<file path="config.mk">
export PLATFORM = ihp-sg13g2
export DESIGN_NAME = dmem_arbiter
export DESIGN_NICKNAME = d
export VERILOG_FILES = /design/src/rtl/dmem_pkg.sv /design/src/rtl/dmem_access_check.sv /design/src/rtl/dmem_arbiter.sv
export SDC_FILE = /design/constraint.sdc
export NUM_CORES = 1
export LEC_CHECK = 0
export ABC_CLOCK_PERIOD_IN_PS = 3000
export BUFFER_PORTS_ARGS = -buffer_cell sg13g2_buf_2
export CORE_MARGIN = 20
export CORE_UTILIZATION = 35
export DETAILED_ROUTE_END_ITERATION = 8
export MAX_ROUTING_LAYER = Metal4
export PLACE_DENSITY = 0.85
export SLEW_MARGIN = 25
export SYNTH_ARGS = -nofsm -noshare
export SYNTH_HDL_FRONTEND = slang
export SYNTH_SLANG_ARGS = --single-unit
</file>
<file path="constraint.sdc">
create_clock -name clk -period 3 [get_ports clk]
set_input_delay 0.3 -clock clk [delete_from_list [all_inputs] [get_ports clk]]
set_output_delay 0.3 -clock clk [all_outputs]
set_load 0.05 [all_outputs]
</file>
<file path="src/rtl/dmem_pkg.sv">
// Shared constants and types for the data-memory port: address map, access sizes,
// requester ownership and the response pipeline slot.
package dmem_pkg;

    localparam logic [31:0] DMEM_BASE        = 32'h1000_0000;
    localparam int unsigned DMEM_BYTES       = 131072;
    localparam logic [31:0] UART_TX_ADDR     = 32'h2000_0000;
    localparam int unsigned STARVE_LIMIT_DEF = 8;

    localparam logic [1:0] SZ_BYTE = 2'b00;
    localparam logic [1:0] SZ_HALF = 2'b01;
    localparam logic [1:0] SZ_WORD = 2'b10;

    localparam logic OWN_CORE = 1'b0;
    localparam logic OWN_DBG  = 1'b1;

    typedef struct packed {
        logic        we;
        logic [31:0] addr;
        logic [31:0] wdata;
        logic [1:0]  size;
        logic        sgn;
    } dmem_req_t;

    typedef struct packed {
        logic valid;
        logic owner;
        logic is_load;
        logic err;
    } rsp_slot_t;

endpackage

</file>
<file path="src/rtl/dmem_access_check.sv">
// Pure combinational range and alignment check for one DMEM access.
// Addresses below BASE are out of range; the offset subtraction never wraps into range.
module dmem_access_check import dmem_pkg::*; #(
    parameter logic [31:0] BASE  = DMEM_BASE,
    parameter int unsigned BYTES = DMEM_BYTES
) (
    input  logic [31:0] addr,
    input  logic [1:0]  size,
    output logic        ok
);

    logic [31:0] offset;
    logic        range_ok;
    logic        align_ok;

    always_comb begin
        offset   = addr - BASE;
        range_ok = (addr >= BASE) && (offset < BYTES);
        align_ok = 1'b1;
        case (size)
            SZ_BYTE: align_ok = 1'b1;
            SZ_HALF: align_ok = ~addr[0];
            default: align_ok = (addr[1:0] == 2'b00);
        endcase
        ok = range_ok && align_ok;
    end

endmodule

</file>
<file path="src/rtl/dmem_arbiter.sv">
// Two-requester arbiter for the single DMEM port: core has priority unless debug has
// been refused STARVE_LIMIT cycles in a row; responses return to their owner 2 cycles after grant.
module dmem_arbiter #(
    parameter logic [31:0] DMEM_BASE    = dmem_pkg::DMEM_BASE,
    parameter int unsigned DMEM_BYTES   = dmem_pkg::DMEM_BYTES,
    parameter int unsigned STARVE_LIMIT = dmem_pkg::STARVE_LIMIT_DEF
) (
    input  logic        clk,
    input  logic        rst_n,

    input  logic        core_req,
    input  logic        core_we,
    input  logic [31:0] core_addr,
    input  logic [31:0] core_wdata,
    input  logic [1:0]  core_size,
    input  logic        core_signed,
    output logic        core_gnt,
    output logic        core_rvalid,
    output logic [31:0] core_rdata,
    output logic        core_err,

    input  logic        dbg_req,
    input  logic        dbg_we,
    input  logic [31:0] dbg_addr,
    input  logic [31:0] dbg_wdata,
    input  logic [1:0]  dbg_size,
    input  logic        dbg_signed,
    output logic        dbg_gnt,
    output logic        dbg_rvalid,
    output logic [31:0] dbg_rdata,
    output logic        dbg_err,

    output logic        mem_read,
    output logic        mem_write,
    output logic [31:0] mem_addr,
    output logic [31:0] mem_wdata,
    output logic [1:0]  mem_load_size,
    output logic [1:0]  mem_store_size,
    output logic        mem_signed,
    input  logic [31:0] mem_rdata
);

    import dmem_pkg::*;

    localparam logic [7:0] LIMIT8 = 8'(STARVE_LIMIT);

    logic [7:0] starve_cnt_reg;
    logic [7:0] starve_cnt_next;
    rsp_slot_t  stage1_reg;
    rsp_slot_t  stage2_reg;
    rsp_slot_t  slot_in;

    dmem_req_t  core_r;
    dmem_req_t  dbg_r;
    dmem_req_t  sel_r;
    logic       dbg_pri;
    logic       core_gnt_int;
    logic       dbg_gnt_int;
    logic       any_gnt;
    logic       acc_ok;

    assign core_r = '{we: core_we, addr: core_addr, wdata: core_wdata, size: core_size, sgn: core_signed};
    assign dbg_r  = '{we: dbg_we,  addr: dbg_addr,  wdata: dbg_wdata,  size: dbg_size,  sgn: dbg_signed};

    // Grants are suppressed while in reset so no access can slip out before the pipeline is live.
    assign dbg_pri      = (starve_cnt_reg >= LIMIT8);
    assign core_gnt_int = rst_n & core_req & ~(dbg_req & dbg_pri);
    assign dbg_gnt_int  = rst_n & dbg_req & (~core_req | dbg_pri);
    assign any_gnt      = core_gnt_int | dbg_gnt_int;
    assign core_gnt     = core_gnt_int;
    assign dbg_gnt      = dbg_gnt_int;

    assign sel_r = dbg_gnt_int ? dbg_r : core_r;

    dmem_access_check #(
        .BASE  (DMEM_BASE),
        .BYTES (DMEM_BYTES)
    ) u_check (
        .addr (sel_r.addr),
        .size (sel_r.size),
        .ok   (acc_ok)
    );

    assign mem_read       = any_gnt & acc_ok & ~sel_r.we;
    assign mem_write      = any_gnt & acc_ok &  sel_r.we;
    assign mem_addr       = sel_r.addr;
    assign mem_wdata      = sel_r.wdata;
    assign mem_load_size  = sel_r.size;
    assign mem_store_size = sel_r.size;
    assign mem_signed     = sel_r.sgn;

    always_comb begin
        slot_in = '0;
        if (any_gnt) begin
            slot_in.valid   = 1'b1;
            slot_in.owner   = dbg_gnt_int ? OWN_DBG : OWN_CORE;
            slot_in.is_load = ~sel_r.we;
            slot_in.err     = ~acc_ok;
        end
    end

    always_comb begin
        starve_cnt_next = '0;
        if (dbg_req && !dbg_gnt_int)
            starve_cnt_next = (starve_cnt_reg == 8'hFF) ? starve_cnt_reg : starve_cnt_reg + 8'd1;
    end

    always_ff @(posedge clk or negedge rst_n) begin
        if (!rst_n) begin
            stage1_reg     <= '0;
            stage2_reg     <= '0;
            starve_cnt_reg <= '0;
        end else begin
            stage1_reg     <= slot_in;
            stage2_reg     <= stage1_reg;
            starve_cnt_reg <= starve_cnt_next;
        end
    end

    // Stage 2 lines up with the DMEM output register, so mem_rdata belongs to its slot.
    logic        port_rvalid [2];
    logic [31:0] port_rdata  [2];
    logic        port_err    [2];

    for (genvar gi = 0; gi < 2; gi++) begin : g_port
        assign port_rvalid[gi] = stage2_reg.valid && (stage2_reg.owner == 1'(gi));
        assign port_err[gi]    = port_rvalid[gi] && stage2_reg.err;
        assign port_rdata[gi]  = (port_rvalid[gi] && stage2_reg.is_load && !stage2_reg.err) ? mem_rdata : '0;
    end

    assign core_rvalid = port_rvalid[OWN_CORE];
    assign core_rdata  = port_rdata[OWN_CORE];
    assign core_err    = port_err[OWN_CORE];
    assign dbg_rvalid  = port_rvalid[OWN_DBG];
    assign dbg_rdata   = port_rdata[OWN_DBG];
    assign dbg_err     = port_err[OWN_DBG];

endmodule

</file>
==> impl_metrics.yaml, run 1 <==
critical_path:
  critPathBufInv: 4
  slowest_delay_ns: 0.25
  cp-start-kind: "flop"
  critPathSlowestCell: "dfrbpq_1"
  cp_data_arrival_time_ns: 1.79
  cp.required_ns: 2.70
  cp-end-kind: "output port"
  crit_family: "buffers and inverters"
  path_cells: "nor4_2 -> a21oi_1 -> buf_2 -> buf_1 -> buf_1 -> mux2_1 -> buf_2"
  worstPathMaxFanout: 8
  critical_path_class: "reg2out"
timing:
  finalCriticalPeriod_ns: 2.09
  finalHoldViolCount: 0
  drv_fanout: 0
  setup_viol: 0
  finalSetupTns_ns: 0
  whs_ns: 0.191
  timing.slew.headroom: 0.852
  fin_skew_ns: 0.00224
  min_period_over_period: 0.697
  fmax_mhz: 478
  drv_slew: 0
  rsz0062_at_grt: "false"
  worstMarginPinSlew_ns: 0.371
clocking:
  cts_buffers: 5
  cts_sinks: 16
  cts_root_buf: "buf_4"
  clk_pin_slew_ns: 0.03
  clk_latency_ns: 0.17
  cts_max_path_buffers: 2
  cts_resized: 0
  cts_tree: "done"
  postCtsSetupBuffers: 0
  holdBufCountCts: 0
  h-tree-depth: 2
die:
  die_h_um: 141
  core_area_sq_um: 9480
  io_pins: 313
  initial_core_util: 0.375
  tap_cells: 0
  die_x_um: 141
  dieArea_sq_um: 19800
  num_rows: 25
grt:
  grt_pass1_wl_um: 25500
  gr-usage-all-layers: 0.174
  grt_overflow: 0
  grt_start_max_net_pins: 9
  grt_pass1_vias: 2986
  antenna_found_initial: 0
logic_synthesis:
  synth_most_common_cell: "and2_1"
  syn-num-nets: 411
  synth_common_cells: "and2_1, mux2_1, dfrbpq_1, a21oi_1, buf_1"
  synthTopCellsByArea: "mux2_1, dfrbpq_1, and2_1, a21oi_1, buf_16"
  ys_ff_latch: 16
  synth_xor_area_frac: 0.0122
  ys_types: 25
  synth_simple_gate_area_frac: 0.299
  synthMuxAreaShare: 0.342
  yosys.area.top_type_share: 0.342
  avgSynthCellArea_sq_um: 14.9
  synth-seq-area-share: 0.220
  synth_cells: 239
  synth-main-ff-cell: "dfrbpq_1"
  synth_top_cell_by_area: "mux2_1"
  yosysWarnings: 1
  synth_area_sq_um: 3560
  synth_comb_area_leader: "multiplexers"
  synth_compound_area_frac: 0.0479
pwr:
  leakagePower_nw: 249
  max-vdd-ir-drop_uv: 850
  power_density_nw_per_um2: 119
route:
  first_iter_violations: 178
  dr.pass1.iters: 5
  viasPerCell: 5.10
  ant_nets: 0
  routed_wirelength_um: 19100
  detail_route.wl_per_cell_um: 34.0
  vias: 2861
  post-route-drc-count: 0
placed_design:
  place_hpwl_um: 17600
  gp_congestion: 1.01
  place_area_sq_um: 6310
  io_buffers: 312
  placedCellCount: 556
finish:
  layout.nets: 735
  fill_cells: 479
  seqCellArea_sq_um: 784
  postLayoutCellArea_sq_um: 6380
  final_core_util: 0.673
  largest_register_ffs: 8
  syn_to_final_growth_pct: 79.3
  final_cells: 561
  drive_gt1_frac: 0.569
  antenna_cells: 0
  multi_input_area_sq_um: 2490
hold_path:
  hp-class: "reg2reg"
job:
  drv_cap: 0
run_status:
  outcome: "finished clean"
-- area by class of cell --
cell class              count  area share
repair buffers            334       0.469
inverters                   7     0.00597
multi-input cells         199       0.391
flip-flops and latches     16       0.123
clock buffers               5      0.0114
-- path summary, 6_finish.rpt --
kind                                                from                             to  slack [ns]  depth (start not counted)
max                        starve_cnt_reg[5]$_DFFE_PN0P_                    mem_addr[3]        0.91                          7
min                              stage1_reg[1]$_DFF_PN0_        stage2_reg[1]$_DFF_PN0_        0.19                          0
max reg2reg                starve_cnt_reg[5]$_DFFE_PN0P_        stage1_reg[0]$_DFF_PN0_        1.84                          5
min reg2reg                      stage1_reg[1]$_DFF_PN0_        stage2_reg[1]$_DFF_PN0_        0.19                          0
max in group asynchronous                          rst_n        stage2_reg[2]$_DFF_PN0_        2.38                          2
min in group asynchronous                          rst_n  starve_cnt_reg[2]$_DFFE_PN0P_        0.36                          1
-- power by group --
part	total [mW]	internal, mW	switching [mW]
registers	0.299	0.297	0.00231
logic	0.355	0.144	0.211
clock network	0.103	0.0608	0.0417
total	0.757	0.501	0.255
-- through the flow --
| stage | worst slack [ns] | total power [mW] |
|---|---|---|
| 3_3_place_gp | 1.03 | 0.648 |
| 5_1_grt | 0.747 | 0.785 |
| 6_report | 0.909 | 0.757 |
| 2_1_floorplan | 1.40 | 0.503 |
| 3_5_place_dp | 0.926 | 0.655 |
| 4_1_cts | 0.902 | 0.758 |
-- layout by cell type (no fill, tap or decap), drive strengths merged --
cell and instances:
o21ai 6, nand3 3, and2 74, nand2b 3
buf 339, dfrbpq 16, nand4 1, inv 7
or3 1, a21o 2, xor2 2, or4 4
xnor2 1, nor3 4, a21oi 10, nor4 3
nor2b 3, and4 4, nor2 3, nand3b 2
mux2 67, nand2 6
-- per-layer routing --
metal / part of all wire / wire length [um] / vias up / GRT usage
Metal1: - / - / 1472 / -
Metal3: 0.54 / 10300 / 95 / 0.231
Metal2: 0.42 / 7910 / 1294 / 0.254
Metal5: 0 / 0 / - / -
Metal4: 0.043 / 823 / 0 / 0.0173
-- cell families after synthesis --
family | Yosys count
AOI/OAI and AO/OA | 18
xor gates and xnor gates | 3
buffers and inverters | 24
DFF | 16
muxes | 67
and+or+nand+nor | 111
(Power assumes the default switching activity.)
==> inputs of run 2 (changes only) <==
Settings changed: ABC_CLOCK_PERIOD_IN_PS 3000 to 1780, CORE_UTILIZATION 35 to 31, PLACE_DENSITY 0.85 to 0.79.
Clock period 3 ns to 1.78 ns, I/O delays scaled along.
==> run 2 against run 1 <==
  * Wire length fell by 3.2%
  * Combinational power grew 69%
  * Final cell count up 1.2%
  * Die area increased by 9.2%
  * Hold slack improved by 0.0026 ns
  * Non-clock buffer count is 7 higher
  * Power rose by 69%
  * First-iteration DRC count down 43%
  * Clock power increased by 74%
  * Utilization down 7.8 points
  * Via count rose by 0.10%
  * Critical path depth decreased by 1
==> impl_metrics.yaml, run 2 (synthesis gave the netlist of run 1 again) <==
run_status:
  outcome: "finished clean"
timing:
  whs_ns: 0.194
  min_period_over_period: 0.891
  setup_ws_ns: 0.193
  setup_viol: 0
  worstMarginPinSlew_ns: 0.432
  timing.slew.headroom: 0.828
  drv_fanout: 0
  drv_slew: 0
  finalCriticalPeriod_ns: 1.59
  fin_skew_ns: 0.00199
  finalSetupTns_ns: 0
  finalHoldViolCount: 0
  fmax_mhz: 630
  rsz0062_at_grt: "false"
finish:
  drive_gt1_frac: 0.577
  fill_cells: 614
  mostFrequentLayoutCells: "buf_2, and2_1, mux2_1"
  layout.nets: 742
  multi_input_area_sq_um: 2500
  seqCellArea_sq_um: 784
  largest_register_ffs: 8
  syn_to_final_growth_pct: 81.8
  final_common_cell: "buf_2"
  final_core_util: 0.595
  postLayoutCellArea_sq_um: 6470
  antenna_cells: 0
hold_path:
  hp-class: "reg2reg"
  whs_path_depth: 0
  hold-path-endpoint: "stage2_reg[3]$_DFF_PN0_"
  hp-start: "stage1_reg[3]$_DFF_PN0_"
die:
  die_h_um: 147
  io_pins: 313
  initial_core_util: 0.327
  die_x_um: 147
  dieArea_sq_um: 21600
  num_rows: 27
  tap_cells: 0
  core_area_sq_um: 10900
route:
  vias: 2864
  wl_metal2_um: 7750
  detail_route.wl_per_cell_um: 32.5
  dr.pass1.iters: 4
  routed_wirelength_um: 18500
  dr_wl_metal3_um: 10300
  dr_wl_metal4_um: 395
  ant_nets: 0
  post-route-drc-count: 0
  viasPerCell: 5.04
  first_iter_violations: 101
clocking:
  cts_buffers: 5
  cts_sinks: 16
  clk_pin_slew_ns: 0.03
  cts_max_path_buffers: 2
  clk_latency_ns: 0.18
  h-tree-depth: 2
  cts_root_buf: "buf_4"
  holdBufCountCts: 0
  postCtsSetupBuffers: 0
  cts_tree: "done"
placed_design:
  place_hpwl_um: 17000
  gp_congestion: 0.966
  place_area_sq_um: 6390
  io_buffers: 312
  dp_slack_ns: 0.290
grt:
  antenna_found_initial: 0
  gr-usage-all-layers: 0.154
  grt_pass1_vias: 3052
  grt_pass1_wl_um: 25500
  grt_start_max_net_pins: 9
  grt_overflow: 0
pwr:
  max-vdd-ir-drop_uv: 1720
  power_density_nw_per_um2: 198
  leakagePower_nw: 328
critical_path:
  critical_path_class: "reg2out"
  cp.required_ns: 1.60
  rr_startpoint: "starve_cnt_reg[5]$_DFFE_PN0P_"
  r2r-end: "stage1_reg[0]$_DFF_PN0_"
  cp-end-kind: "output port"
  worstPathMaxFanout: 7
  cp-start-kind: "flop"
  reg2reg_depth: 6
  r2r_setup_slack_ns: 0.66
  cp_data_arrival_time_ns: 1.41
job:
  drv_cap: 0
## run 2: cell count changes in the layout (fill, tap and decap cells not counted)
cell     previous run  this run
a21oi_2             0         1
buf_4               5         6
buf_2             313       319
buf_1              21        20
buf_8               0         1
a21oi_1            10         9
## run 2: worst max-delay path: stages, from the launching register on
cell	delay (ns)
dfrbpq_1	0.23
nor4_2	0.22
a21oi_2	0.17
buf_2	0.17
buf_2	0.13
mux2_1	0.15
buf_2	0.15
## run 2: layer usage
metal   part of all wire  global-route usage
Metal4             0.021             0.00471
Metal3              0.56               0.211
Metal5                 0                   -
Metal2              0.42               0.227
## run 2: final cells by class
cell class,instances,area share
timing repair buffer,341,0.476
multi-input combinational,199,0.386
sequential,16,0.121
clock buffer,5,0.0112
inverter,7,0.00589
## run 2: worst max-delay path by stage
| stage | depth (start not counted) | startpoint | end |
|---|---|---|---|
| 4_1_cts | 6 | starve_cnt_reg[5]$_DFFE_PN0P_ | mem_addr[7] |
| 2_1_floorplan | 7 | starve_cnt_reg[5]$_DFFE_PN0P_ | mem_store_size[0] |
| 3_3_place_gp | 7 | rst_n | mem_addr[15] |
| 5_1_grt | 6 | starve_cnt_reg[5]$_DFFE_PN0P_ | mem_addr[7] |
| 6_report | 6 | starve_cnt_reg[5]$_DFFE_PN0P_ | mem_wdata[14] |
| 3_5_place_dp | 6 | starve_cnt_reg[5]$_DFFE_PN0P_ | mem_addr[7] |
## run 2: metrics by stage
stage,total power [mW],std cells
floorplan,0.848,239
global placement,1.10,563
detailed placement,1.10,563
CTS,1.28,568
global route,1.33,568
finish,1.28,568
## run 2: what timing repair did
action / in CTS / in global routing
endpoints found under the hold margin: 0 / 0
resized for setup: 0 / 1
endpoints found under the setup margin: 0 / 19
## run 2: power breakdown
group,switching [mW],internal [mW]
clock,0.0760,0.103
combinational,0.352,0.247
sequential,0.00417,0.500
==> inputs of run 3 (changes only) <==
Settings changed: ABC_AREA set to 1, CORE_UTILIZATION 31 to 32, PLACE_DENSITY 0.79 to 0.8.
==> run 3 against run 2 <==
  * Via count grew 16%
  * Critical endpoint is now mem_write
  * Final area grew 7.0%
  * Flip-flop and latch count is the same
  * Combinational power grew 9.5%
  * Synthesized cell count grew 40%
  * Clock power is essentially flat
  * Clock skew grew 0.0021 ns
  * Fmax shrank 9.2%
  * Utilization grew 3.3 points
  * Highest routed layer unchanged
  * Worst setup slack lost 0.16 ns
  * Count of clock-buffer cells in the layout is the same
==> impl_metrics.yaml, run 3 <==
timing:
  finalSetupTns_ns: 0
  worstMarginPinSlew_ns: 0.254
  fmax_mhz: 572
  rsz0062_at_grt: "true"
  finalCriticalPeriod_ns: 1.75
  drv_slew: 0
  min_period_over_period: 0.982
  setup_ws_ns: 0.0316
  setup_viol: 0
  fin_skew_ns: 0.00407
  drv_fanout: 0
  timing.slew.headroom: 0.899
  finalHoldViolCount: 0
logic_synthesis:
  yosysWarnings: 1
  syn-num-nets: 506
  synth_top_cell_by_area: "mux2_1"
  avgSynthCellArea_sq_um: 11.2
  ys_types: 21
  synth-main-ff-cell: "dfrbpq_1"
  synth_most_common_cell: "nor2_1"
  synth_common_cells: "nor2_1, inv_1, mux2_1, nand2_1, dfrbpq_1"
  synth-seq-area-share: 0.209
  synthTopCellsByArea: "mux2_1, dfrbpq_1, nor2_1, nand2_1, inv_1"
  yosys.area.top_type_share: 0.232
  synth_cells: 334
  ys_ff_latch: 16
  synth_area_sq_um: 3750
route:
  dr_wl_metal3_um: 11500
  ant_nets: 0
  post-route-drc-count: 0
  dr.pass1.iters: 5
  routed_wirelength_um: 20600
  vias: 3315
  viasPerCell: 4.92
  first_iter_violations: 179
  dr_wl_metal4_um: 812
  wl_metal2_um: 8270
  detail_route.wl_per_cell_um: 30.5
hold_path:
  whs_path_depth: 0
  hp-class: "reg2reg"
  hold-path-endpoint: "stage2_reg[0]$_DFF_PN0_"
  hp-start: "stage1_reg[0]$_DFF_PN0_"
clocking:
  h-tree-depth: 2
  cts_tree: "done"
  clk_pin_slew_ns: 0.04
  cts_max_path_buffers: 2
  clk_latency_ns: 0.18
  cts_root_buf: "buf_4"
  cts_sinks: 16
  cts_buffers: 5
pwr:
  combPwrFrac: 0.489
  power_density_nw_per_um2: 194
  p_sw_mw: 0.480
  swShare: 0.358
  p_int_mw: 0.861
  leakagePower_nw: 316
  clkPwrFrac: 0.135
  seq_power_share: 0.377
  max-vdd-ir-drop_uv: 2560
die:
  tap_cells: 0
  core_area_sq_um: 11000
  dieArea_sq_um: 22000
  io_pins: 313
  initial_core_util: 0.341
  die_h_um: 148
  num_rows: 27
  die_x_um: 148
finish:
  syn_to_final_growth_pct: 84.4
  antenna_cells: 0
  mostFrequentLayoutCells: "buf_2, nor2_1, inv_1"
  drive_gt1_frac: 0.524
  layout.nets: 848
  final_common_cell: "buf_2"
  final_core_util: 0.628
  largest_register_ffs: 8
grt:
  gr-usage-all-layers: 0.167
  grt_use_metal4: 0.00637
  grt-busiest-layer: "Metal2"
  metal3_usage: 0.233
  antenna_found_initial: 0
  grt_start_max_net_pins: 9
  grt_pass1_vias: 3340
  grt_overflow: 0
  grt_pass1_wl_um: 27700
  metal2_usage: 0.241
critical_path:
  cp.required_ns: 1.60
  critical_path_class: "reg2out"
  path_cells: "nor3_2 -> nand3_1 -> buf_2 -> buf_2 -> nand4_1 -> nand2_1 -> nor2_1 -> nand2_1 -> nor2_2 -> nand3_1 -> nor2b_1 -> buf_8"
  cp_data_arrival_time_ns: 1.57
  critPathSlowestCell: "dfrbpq_2"
  worstPathMaxFanout: 7
  slowest_delay_ns: 0.19
  reg2reg_depth: 12
  r2r-end: "stage1_reg[0]$_DFF_PN0_"
  crit_start: "starve_cnt_reg[5]$_DFFE_PN0P_"
  r2r_setup_slack_ns: 0.48
  cp-start-kind: "flop"
  rr_startpoint: "starve_cnt_reg[5]$_DFFE_PN0P_"
  cp-end-kind: "output port"
run_status:
  outcome: "finished clean"
placed_design:
  place_hpwl_um: 18500
  dp_slack_ns: 0.0901
  gp_congestion: 1.01
  io_buffers: 312
job:
  drv_cap: 0
[run 3: logic make-up after synthesis]
logic type / Yosys count / share of synthesized area
flip-flops: 16 / 0.209
multiplexers: 48 / 0.232
AO/OA/AOI/OAI: 16 / 0.0387
AND/OR/NAND/NOR: 175 / 0.372
buffers and inverters: 79 / 0.149
[run 3: area by class of cell]
cell class	instances	area, sq um
flip-flops and latches	16	793
inverters	55	305
multi-input cells	239	2450
fillers	590	4100
repair buffers	359	3300
clock buffers	5	72.6
[run 3: repair_timing]
action,CTS,global route
setup buffers,5,10
pin swaps,7,4
endpoints found under the setup margin,31,39
hold buffers,0,0
resized for setup,16,20
[run 3: through the flow]
step | std cells | power [mW] | hold WS (ns) | instance area (sq um)
final | 674 | 1.34 | 0.191 | 6920
after detailed placement | 655 | 1.14 | 0.184 | 6580
after CTS | 664 | 1.33 | 0.189 | 6750
after floorplan | 334 | 0.877 | 0.184 | 3750
after global placement | 655 | 1.13 | 0.184 | 6580
after global routing | 674 | 1.40 | 0.196 | 6920
[run 3: layer usage]
layer	up-vias	part of all wire
Metal2	1475	0.40
Metal5	-	0
Metal3	109	0.56
Metal4	0	0.039
Metal1	1731	-
[run 3: worst max path at each step]
| stage | to | slack (ns) | cells after the start |
|---|---|---|---|
| floorplan | mem_read | -0.09 | 13 |
| global placement | mem_write | 0.18 | 12 |
| detailed placement | mem_read | 0.09 | 12 |
| CTS | mem_read | 0.0009 | 12 |
| global route | mem_write | -0.07 | 12 |
| finish | mem_write | 0.03 | 12 |
[run 3: critical path, delay by kind of cell (launching register included)]
family | cells | cell delay [ns]
buffers and inverters | 3 | 0.36
flip-flops | 1 | 0.19
AND/OR/NAND/NOR | 9 | 0.84
[run 3: power by group through the flow]
stage | clock network (mW) | registers (mW) | logic, mW
2_1_floorplan | 0 | 0.509 | 0.368
3_3_place_gp | 0 | 0.510 | 0.619
3_5_place_dp | 0 | 0.510 | 0.630
4_1_cts | 0.186 | 0.505 | 0.638
5_1_grt | 0.202 | 0.506 | 0.689
6_report | 0.181 | 0.505 | 0.656
